--- config.mk ---
export PLATFORM = asap7
export DESIGN_NAME = icache
export DESIGN_NICKNAME = d
export VERILOG_FILES = /design/src/rtl/icache_pkg.sv /design/src/rtl/icache_store.sv /design/src/rtl/icache.sv
export SDC_FILE = /design/constraint.sdc
export NUM_CORES = 1
export LEC_CHECK = 0
export BUFFER_PORTS_ARGS = -buffer_cell BUFx2_ASAP7_75t_R
export CORE_UTILIZATION = 55
export CORNER = TC
export DETAILED_ROUTE_END_ITERATION = 12
export GPL_ROUTABILITY_DRIVEN = 0
export PLACE_DENSITY = 0.74
export RECOVER_POWER = 100
export SYNTH_ARGS = -nofsm -noshare
export SYNTH_HDL_FRONTEND = slang
export SYNTH_SLANG_ARGS = --single-unit
--- constraint.sdc ---
# times in ps, capacitances in fF
create_clock -name clk -period 560 [get_ports clk]
set_input_delay 112 -clock clk [delete_from_list [all_inputs] [get_ports clk]]
set_output_delay 112 -clock clk [all_outputs]
set_load 2 [all_outputs]
--- src/rtl/icache_pkg.sv ---
// Shared definitions for the instruction cache: FSM encoding, default geometry
// and the constants used to slice a fetch address into offset/index/tag.
package icache_pkg;

    localparam logic [0:0] ST_IDLE = 1'b0;
    localparam logic [0:0] ST_REQ  = 1'b1;

    localparam int DEF_IDX_W  = 4;
    localparam int DEF_ADDR_W = 32;

    // Byte offset inside a 32-bit word; the index field starts right above it.
    localparam int OFF_W   = 2;
    localparam int IDX_LSB = OFF_W;

    function automatic int tag_width(input int addr_w, input int idx_w);
        return addr_w - OFF_W - idx_w;
    endfunction

endpackage

--- src/rtl/icache_store.sv ---
// Line storage for the direct-mapped instruction cache: valid/tag/data per line,
// one write port, one combinational read port and a global invalidate.
module icache_store
    import icache_pkg::*;
#(
    parameter int IDX_W = DEF_IDX_W,
    parameter int TAG_W = tag_width(DEF_ADDR_W, DEF_IDX_W)
) (
    input  logic             clk,
    input  logic             rst_n,
    input  logic             inval_i,
    input  logic             we_i,
    input  logic [IDX_W-1:0] widx_i,
    input  logic [TAG_W-1:0] wtag_i,
    input  logic [31:0]      wdata_i,
    input  logic [IDX_W-1:0] ridx_i,
    output logic             rvalid_o,
    output logic [TAG_W-1:0] rtag_o,
    output logic [31:0]      rdata_o
);

    localparam int LINES = 1 << IDX_W;

    logic [LINES-1:0] valid_q;
    logic [LINES-1:0] valid_d;
    logic [TAG_W-1:0] tag_q  [LINES];
    logic [31:0]      data_q [LINES];

    // Invalidate wins over a same-cycle fill so the filled line stays invalid.
    always_comb begin
        valid_d = valid_q;
        if (inval_i) begin
            valid_d = '0;
        end else if (we_i) begin
            valid_d[widx_i] = 1'b1;
        end else begin
            valid_d = valid_q;
        end
    end

    // Valid bits: the only storage that is cleared by reset.
    always_ff @(posedge clk or negedge rst_n) begin
        if (!rst_n) begin
            valid_q <= '0;
        end else begin
            valid_q <= valid_d;
        end
    end

    // Tag and data arrays are written on every fill and never reset.
    always_ff @(posedge clk) begin
        if (we_i) begin
            tag_q[widx_i]  <= wtag_i;
            data_q[widx_i] <= wdata_i;
        end
    end

    assign rvalid_o = valid_q[ridx_i];
    assign rtag_o   = tag_q[ridx_i];
    assign rdata_o  = data_q[ridx_i];

endmodule

--- src/rtl/icache.sv ---
// Direct-mapped, one-word-per-line instruction cache with a req/ack miss path.
// Optional hit/miss counters are built when ICACHE_STATS_EN is defined.
module icache
    import icache_pkg::*;
#(
    parameter int IDX_W  = DEF_IDX_W,
    parameter int ADDR_W = DEF_ADDR_W
) (
    input  logic              clk,
    input  logic              rst,
    input  logic [ADDR_W-1:0] romAddr_i,
    output logic [31:0]       romData_o,
    output logic              stall_o,
    input  logic              flush_i,
    output logic              memReq_o,
    output logic [ADDR_W-1:0] memAddr_o,
    input  logic              memAck_i,
    input  logic [31:0]       memData_i
`ifdef ICACHE_STATS_EN
    ,
    output logic [31:0]       hitCount_o,
    output logic [31:0]       missCount_o
`endif
);

    localparam int TAG_W = tag_width(ADDR_W, IDX_W);

    logic [0:0]        state_q;
    logic [0:0]        state_d;
    logic [ADDR_W-1:0] addr_q;
    logic [ADDR_W-1:0] addr_d;

    logic [IDX_W-1:0]  lk_idx_s;
    logic [TAG_W-1:0]  lk_tag_s;
    logic              rd_valid_s;
    logic [TAG_W-1:0]  rd_tag_s;
    logic [31:0]       rd_data_s;
    logic              hit_s;
    logic              miss_s;
    logic              fill_s;

    assign lk_idx_s = romAddr_i[IDX_LSB +: IDX_W];
    assign lk_tag_s = romAddr_i[ADDR_W-1 -: TAG_W];
    assign fill_s   = (state_q == ST_REQ) && memAck_i;

    icache_store #(
        .IDX_W (IDX_W),
        .TAG_W (TAG_W)
    ) u_store (
        .clk      (clk),
        .rst_n    (rst),
        .inval_i  (flush_i),
        .we_i     (fill_s),
        .widx_i   (addr_q[IDX_LSB +: IDX_W]),
        .wtag_i   (addr_q[ADDR_W-1 -: TAG_W]),
        .wdata_i  (memData_i),
        .ridx_i   (lk_idx_s),
        .rvalid_o (rd_valid_s),
        .rtag_o   (rd_tag_s),
        .rdata_o  (rd_data_s)
    );

    // Lookup only happens in IDLE; while a fill is pending the fetch address is ignored.
    always_comb begin
        hit_s  = 1'b0;
        miss_s = 1'b0;
        if (state_q == ST_IDLE) begin
            hit_s  = rd_valid_s && (rd_tag_s == lk_tag_s);
            miss_s = !hit_s;
        end else begin
            hit_s  = 1'b0;
            miss_s = 1'b0;
        end
    end

    // Core-facing outputs are forced quiet while reset is held.
    always_comb begin
        stall_o   = 1'b0;
        romData_o = 32'd0;
        if (!rst) begin
            stall_o   = 1'b0;
            romData_o = 32'd0;
        end else begin
            stall_o   = (state_q == ST_REQ) || miss_s;
            romData_o = hit_s ? rd_data_s : 32'd0;
        end
    end

    // Miss FSM: latch the word-aligned address on a miss, wait for the ack.
    always_comb begin
        state_d = state_q;
        addr_d  = addr_q;
        case (state_q)
            ST_IDLE: begin
                if (miss_s) begin
                    state_d              = ST_REQ;
                    addr_d               = romAddr_i;
                    addr_d[OFF_W-1:0]    = '0;
                end else begin
                    state_d = ST_IDLE;
                end
            end
            ST_REQ: begin
                if (memAck_i) begin
                    state_d = ST_IDLE;
                end else begin
                    state_d = ST_REQ;
                end
            end
            default: begin
                state_d = ST_IDLE;
                addr_d  = addr_q;
            end
        endcase
    end

    // FSM state and request address registers.
    always_ff @(posedge clk or negedge rst) begin
        if (!rst) begin
            state_q <= ST_IDLE;
            addr_q  <= '0;
        end else begin
            state_q <= state_d;
            addr_q  <= addr_d;
        end
    end

    assign memReq_o  = (state_q == ST_REQ);
    assign memAddr_o = addr_q;

`ifdef ICACHE_STATS_EN
    logic [31:0] hit_cnt_q;
    logic [31:0] hit_cnt_d;
    logic [31:0] miss_cnt_q;
    logic [31:0] miss_cnt_d;

    // Saturating event counters; a flush leaves them untouched.
    always_comb begin
        hit_cnt_d  = hit_cnt_q;
        miss_cnt_d = miss_cnt_q;
        if (hit_s && (hit_cnt_q != 32'hFFFF_FFFF)) begin
            hit_cnt_d = hit_cnt_q + 32'd1;
        end else begin
            hit_cnt_d = hit_cnt_q;
        end
        if (miss_s && (miss_cnt_q != 32'hFFFF_FFFF)) begin
            miss_cnt_d = miss_cnt_q + 32'd1;
        end else begin
            miss_cnt_d = miss_cnt_q;
        end
    end

    // Counter registers, cleared only by reset.
    always_ff @(posedge clk or negedge rst) begin
        if (!rst) begin
            hit_cnt_q  <= 32'd0;
            miss_cnt_q <= 32'd0;
        end else begin
            hit_cnt_q  <= hit_cnt_d;
            miss_cnt_q <= miss_cnt_d;
        end
    end

    assign hitCount_o  = hit_cnt_q;
    assign missCount_o = miss_cnt_q;
`endif

endmodule

==> key figures, run 1 <==
Timing
  • Skew final: 12.2 ps
  • Worst hold slack: 41.0 ps
  • Max-slew violation count: approximately 290
  • Slew headroom: -25.2%
  • Final count of negative-setup-slack endpoints: between 60 and 70
  • Fin crit period: between 600 and 700 ps
  • F_max: around 1500 MHz
  • Period Utilization, post-route: 121%
  • Final setup margin: -116 ps
  • Unrepaired setup endpoints after global routing: yes
  • Worst slew pin tran: between 400 and 500 ps
  • Final Hold Vio Count: 0

Placement
  • Placement-stage cell area: roughly 670 µm²
  • Dpl ws: -117 ps
  • Dpl hpwl: between 9 and 10 mm
  • Port bufs: approximately 130

Floorplan
  • Die X: between 30 and 40 µm
  • Core Region: ~1200 µm²
  • DIE HEIGHT: 36.8 µm
  • Die outline area: 1350 µm²
  • Initial core utilization: between 50% and 60%
  • Top Ports: 134
  • Placement Rows: 128

Flow run
  • Number of max-cap violations: 0

Route
  • Drt drc: 0
  • DR vias: 46,400
  • Final WL: roughly 16 mm
  • Top layer in use: M6
  • Via/cell ratio: around 8.4
  • Routed wire per std cell: ~2.9 µm
  • Wl on M2: about 5.7 mm
  • M3 WL: a little under 8 mm
  • Routed Antenna Nets: 0
  • DRT Pass-1 Iters: 5
  • Detailed Route Iter0 Violations: ~1,400
  • WL M4: around 1.9 mm

Setup path
  • Req. time, crit path: 448 ps
  • CP Buf/Inv Count: 4
  • Worst Path Max Fanout: 17
  • Slowest CP cell: OA211x2
  • Delay-heaviest family, CP: simple AND/OR/NAND/NOR gates
  • Element type at the critical path start: input pin
  • Worst path max stage delay: approximately 54 ps
  • Setup Crit Path Kind: in2out
  • Worst EP arrival: between 500 and 600 ps
  • Cell breakdown of the critical path: BUFx8 -> AND2x2 -> OA211x2 -> AO21x1 -> AO221x1 -> OA21x2 -> XOR2x2 -> AND4x1 -> AND4x1 -> AND4x2 -> BUFx12f -> BUFx4f -> OA21x2 -> BUFx2
  • Endpoint type of the worst setup path: output pin

Power
  • P per Cell Area: 11,900 nW/µm²
  • P_leak: roughly 590 nW
  • Peak supply drop: about 4.2 mV

Clock network
  • Clk root buf: BUFx8
  • CTS H-tree lvls: 2
  • Reg clk slew, reported paths: approximately 22 ps
  • Sink Count: about 1,000
  • CTS tree: built
  • Worst skew pair latency: 109 ps
  • Post-CTS Hold Buffers: 0
  • TritonCTS Buffers: 51
  • CTS max path bufs: 3

Synthesis
  • Synth Flop Type: DFFHQNx1
  • Post-synth ARST share: 4.82%
  • Synthesized netlist cell count: about 5,200
  • Count of cell types in the netlist: 38
  • Synth Area per Inst: 0.127 µm²
  • Sequential area share after synthesis: a little over two fifths
  • Cell Area, Synth: between 600 and 700 µm²
  • Synth Warn #: 1
  • Yosys reg bits: around 980

Global route
  • Global-route wire length before repair: about 23 mm
  • Vias in the first global route: between 30,000 and 40,000
  • Overflow after GRT: 0
  • Gr usage total: between 10% and 20%
  • Pin count of the biggest net entering global routing: around 200

Min path
  • Min-Delay Path Class: in2reg

Layout
  • Share of cells above drive strength 1: 29.9%
  • Design Area, Final: approximately 700 µm²
  • Area Overhead vs Synth: 4.31%
  • # nets final: between 5,000 and 6,000
  • Fillers: between 6,000 and 7,000
  • Ant. Diodes: 0

Outcome
  • Failing checks: slew limit, setup timing
  • Outcome: complete, but fails checks
final timing paths:
path	startpoint	end	slack (ps)	cells past startpoint
worst max-delay path	romAddr_i[4]	romData_o[2]	-116	14
worst min-delay path	memAck_i	memReq_o	41	3
worst max register to register	u_store.tag_q[5][13]	memAddr_o[23]	-4	14
worst min register to register	u_store.valid_q[4]	u_store.valid_q[4]	58	1
max in group asynchronous	rst	u_store.valid_q[2]	427	2
min in group asynchronous	rst	memAddr_o[12]	72	2
sequential cells by signal, summed over array words and instances, names as in the netlist:
register	flops
memAddr_o	30
memReq_o	1
u_store.data_q	512
u_store.tag_q	416
u_store.valid_q	16
layout by cell type (no fill, tap or decap), drive strengths merged:
cell type	instances
TIEHI	47
AND2	196
AND4	6
INV	402
XOR2	10
AOI22	10
OAI21	8
NAND3	1
AO32	4
OR4	7
AND3	201
OA211	348
NAND2	636
AO22	35
OR3	98
XNOR2	9
OA21	511
OA22	1
AO211	30
NOR2	329
AOI21	20
OA33	6
DFFHQN	928
AOI221	1
AO221	8
AND5	2
AO21	866
OR2	15
DFFASRHQN	47
TIELO	2
BUF	405
tightest hold or removal path, cell delays in order:
cell    delay, ps
BUFx2          16
AND2x2         25
NOR2x1         13
through the flow:
stage	util [%]	total power, W	cells	setup TNS [ps]
4_1_cts	57.7	0.00823	5508	-3695
5_1_grt	57.8	0.00845	5510	-4079
3_5_place_dp	55.7	0.00677	5408	-5816
2_1_floorplan	-	0.00651	5261	-1471
3_3_place_gp	55.7	0.00674	5408	-5587
6_report	57.8	0.00823	5510	-3977
where the power goes:
group          switching, W  internal, W
Clock              0.000730     0.000788
Combinational       0.00101      0.00155
Sequential         0.000530      0.00362
Total               0.00227      0.00596
layout make-up:
cell class	count	area, µm²	area share (%)
multi-input combinational	3358	322	46.4
sequential	975	288	41.6
timing repair buffer	323	32.2	4.65
clock buffer	82	21.0	3.03
inverter	390	17.2	2.48
tap	321	9.36	1.35
tie	49	2.14	0.309
clock inverter	12	1.09	0.158
cells in the mapped netlist, drive strengths merged (47+ instances only):
library cell  instances  area (µm²)
AND2                196        17.2
AND3                201        17.6
AO21                866        75.8
BUF                 489        37.3
DFFASRHQN            47        17.8
DFFHQN              928         271
INV                 390        17.1
NAND2               636        55.6
NOR2                329        28.8
OA21                511        52.2
OA211               348        40.6
OR3                  98        8.57
repair_timing:
| action | 4_1_cts | 5_1_grt |
|---|---|---|
| resized for setup | 30 | 46 |
| setup buffers | 3 | 1 |
| pin swaps | 8 | 3 |
| gates cloned | 3 | 0 |
| setup endpoints to repair | 33 | 33 |
cells by family after synthesis:
| logic type | share of synthesized area [%] |
|---|---|
| flops | 43.4 |
| simple gates | 19.7 |
| compound gates | 28.2 |
| xor+xnor | 0.459 |
| buf+inv | 8.18 |
| other cells | 0.0132 |
per-layer routing:
| metal | global-route usage (%) | vias up |
|---|---|---|
| M3 | 28.5 | 3145 |
| M2 | 32.6 | 25700 |
| M4 | 2.63 | 283 |
| M6 | 0 | 0 |
| M7 | 0 | - |
| M5 | 2.28 | 4 |
| M1 | - | 17300 |
(Power assumes the default switching activity.)
==> run 2, diff against run 1 <==
CORE_UTILIZATION = 56   (was 55)
PLACE_DENSITY = 0.75   (was 0.74)
==> key figures, run 2 (synthesis results as in run 1) <==
Floorplan
  • DIE HEIGHT: 36.4 µm (was 36.8 µm)
  • Die outline area: 1330 µm² (was 1350 µm²)
  • Core Region: 1180 µm² (was 1200 µm²)
  • Top Ports: 134 (unchanged)
  • Placement Rows: 127 (was 128)
  • Die X: 36.4 µm (was 36.8 µm)
  • Initial core utilization: 56.3% (was 55.4%)

Setup path
  • Worst EP arrival: 559 ps (was 564 ps)
  • Element type at the critical path start: input pin (unchanged)
  • Cell mode on critical path: BUFx12f
  • Cell breakdown of the critical path: BUFx3 -> BUFx12f -> BUFx12f -> OA211x2 -> OR3x1 -> AND3x1 -> AO21x1 -> XNOR2x2 -> AND4x1 -> AND4x1 -> AND4x2 -> BUFx12f -> BUFx6f -> OA21x2 -> BUFx2 (was BUFx8 -> AND2x2 -> OA211x2 -> AO21x1 -> AO221x1 -> OA21x2 -> XOR2x2 -> AND4x1 -> AND4x1 -> AND4x2 -> BUFx12f -> BUFx4f -> OA21x2 -> BUFx2)
  • Setup slack, reg-to-reg: -5 ps (was -4 ps)
  • Critical R2R Launch: memReq_o (was u_store.tag_q[5][13])
  • Worst Path Max Fanout: 47 (was 17)
  • CP Buf/Inv Count: 6 (was 4)
  • Worst reg2reg path endpoint: u_store.tag_q[10][15] (was memAddr_o[23])
  • Cells on worst reg2reg path: 8 (was 14)
  • Req. time, crit path: 448 ps (about the same)
  • Worst path max stage delay: 52 ps (was 54 ps)
  • Slowest CP cell: OA211x2 (unchanged)
  • Delay-heaviest family, CP: simple AND/OR/NAND/NOR gates (unchanged)
  • Setup Crit Path Kind: in2out (unchanged)
  • Crit path depth: 15 (was 14)
  • Endpoint type of the worst setup path: output pin (unchanged)

Layout
  • Share of cells above drive strength 1: 30.2% (was 29.9%)
  • # nets final: 5,236 (was 5,216)
  • Commonest cells after routing, fill and taps aside: DFFHQNx1 (928), AO21x1 (866), NAND2x1 (634) (was DFFHQNx1 (928), AO21x1 (866), NAND2x1 (636))
  • Area Overhead vs Synth: 4.77% (was 4.31%)
  • Commonest non-fill, non-tap cell in the layout: DFFHQNx1 (unchanged)
  • Total area of sequential cells: 288 µm² (unchanged)
  • Register name with the most flops: u_store.data_q (unchanged)
  • Number of flip-flops in the largest register: 512 (unchanged)
  • Ant. Diodes: 0 (unchanged)
  • Fillers: 6,017 (was 6,031)
  • Design Area, Final: 696 µm² (was 693 µm²)
  • Multi-input gate area: 322 µm² (about the same)

Global route
  • Gr usage total: 14.1% (was 13.6%)
  • Vias in the first global route: 40,300 (was 39,900)
  • Global-route wire length before repair: 23.4 mm (was 23.2 mm)
  • Pin count of the biggest net entering global routing: 139 (was 201)
  • Overflow after GRT: 0 (unchanged)

Flow run
  • Number of max-cap violations: 1 (was 0)

Timing
  • Max-slew violation count: 437 (was 291)
  • Final setup margin: -111 ps (was -116 ps)
  • Final Hold Vio Count: 0 (unchanged)
  • Worst slew pin tran: 427 ps (was 400 ps)
  • Slew headroom: -33.3% (was -25.2%)
  • Fin crit period: 671 ps (was 676 ps)
  • Skew final: 15.0 ps (was 12.2 ps)
  • Unrepaired setup endpoints after global routing: yes (unchanged)
  • Final count of negative-setup-slack endpoints: 70 (was 63)
  • F_max: 1490 MHz (was 1480 MHz)
  • Period Utilization, post-route: 120% (was 121%)

Power
  • Comb power frac: 31.4% (was 31.1%)
  • Clock power frac: 18.1% (was 18.4%)
  • Total Power: 0.00822 W (was 0.00823 W)
  • Sequential Power Share: 50.5% (was 50.4%)
  • P_leak: 598 nW (was 594 nW)
  • Peak supply drop: 4.20 mV (was 4.17 mV)
  • Net switching power: 0.00227 W (about the same)
  • Sw Ratio: 27.6% (about the same)
  • Cell-internal power: 0.00595 W (was 0.00596 W)
  • P per Cell Area: 11,800 nW/µm² (was 11,900 nW/µm²)

Clock network
  • Post-CTS Hold Buffers: 0 (unchanged)
  • TritonCTS Buffers: 51 (unchanged)
  • Worst skew pair latency: 110 ps (was 109 ps)
  • Reg clk slew, reported paths: 18 ps (was 22 ps)
  • CTS H-tree lvls: 2 (unchanged)
  • Sink Count: 975 (unchanged)
  • CTS tree: built (unchanged)
  • CTS max path bufs: 3 (unchanged)
  • Clk root buf: BUFx8 (unchanged)

Route
  • Detailed Route Iter0 Violations: 1,262 (was 1,354)
  • DRT Pass-1 Iters: 5 (unchanged)
  • Routed wire per std cell: 2.88 µm (was 2.86 µm)
  • Final WL: 15.9 mm (was 15.7 mm)
  • Via/cell ratio: 8.42 (about the same)
  • DR vias: 46,500 (was 46,400)
  • Drt drc: 0 (unchanged)
  • Routed Antenna Nets: 0 (unchanged)

Min path
  • HP Start: romAddr_i[23] (was memAck_i)
  • Hold Path End: memAddr_o[23] (was memReq_o)
  • Min-Delay Path Class: in2reg (unchanged)
  • Hold Path Cell Cnt: 3 (unchanged)

Placement
  • Port bufs: 129 (unchanged)
  • Dpl hpwl: 9.30 mm (was 9.39 mm)
  • Placement-stage cell area: 669 µm² (about the same)

Outcome
  • Outcome: complete, but fails checks (unchanged)
  • Failing checks: capacitance limit, slew limit, setup timing (was slew limit, setup timing)
## run 2: cell count changes in the layout (fill, tap and decap cells not counted), sizes merged
cell  delta
BUF     +21
## run 2: metal layers
layer / routed length, µm / share of wire, % / vias up / track usage, %
M7: 0 / 0 / - / 0
M6: 4 / 0.025 / 0 / 0
M5: 305 / 1.9 / 4 / 2.02
M4: 2040 / 13 / 230 / 2.78
M3: 7840 / 49 / 3269 / 29.4
M2: 5740 / 36 / 25700 / 34.1
M1: - / - / 17300 / -
## run 2: how the worst max path moves through the flow
stage / start / end
after floorplan: romAddr_i[2] / romData_o[10]
after global placement: romAddr_i[4] / romData_o[16]
after detailed placement: romAddr_i[4] / romData_o[16]
after CTS: u_store.tag_q[5][13] / romData_o[23]
after global routing: romAddr_i[3] / romData_o[22]
final: romAddr_i[3] / romData_o[22]
## run 2: through the flow
step,TNS [ps],utilization [%],cells,hold WS (ps),setup slack [ps]
2_1_floorplan,-1471,-,5261,56.0,-46.5
3_3_place_gp,-6007,56.7,5411,57.9,-118
3_5_place_dp,-6329,56.7,5411,58.5,-125
4_1_cts,-3299,59.1,5524,33.9,-103
5_1_grt,-4203,59.0,5528,33.6,-116
6_report,-3904,59.0,5528,40.8,-111
## run 2: worst reg2reg max path: stages (launching register included)
cell         delay (ps)
DFFASRHQNx1          83
INVx1                22
AND2x2               30
AND3x1               33
BUFx2               150
NAND2x1              48
BUFx3                86
NAND2x1              69
OA21x2               27
## run 2: cell type report
cell class,instances,area share (%)
Multi-Input combinational cell,3358,46.3
Tap cell,318,1.33
Clock buffer,83,2.93
Clock inverter,12,0.153
Sequential cell,975,41.4
Tie cell,49,0.308
Timing Repair Buffer,343,5.09
Inverter,390,2.48
## run 2: what timing repair did
action	CTS	global route
endpoints found under the hold margin	0	0
gates cloned	8	1
setup endpoints to repair	33	33
setup buffers	10	3
pin swaps	18	9
resized for setup	101	23
## run 2: power by group through the flow
stage	combinational, W	sequential (W)	clock [W]
3_5_place_dp	0.00254	0.00423	0
2_1_floorplan	0.00233	0.00418	0
4_1_cts	0.00257	0.00415	0.00148
3_3_place_gp	0.00251	0.00422	0
6_report	0.00258	0.00415	0.00148
5_1_grt	0.00270	0.00419	0.00154
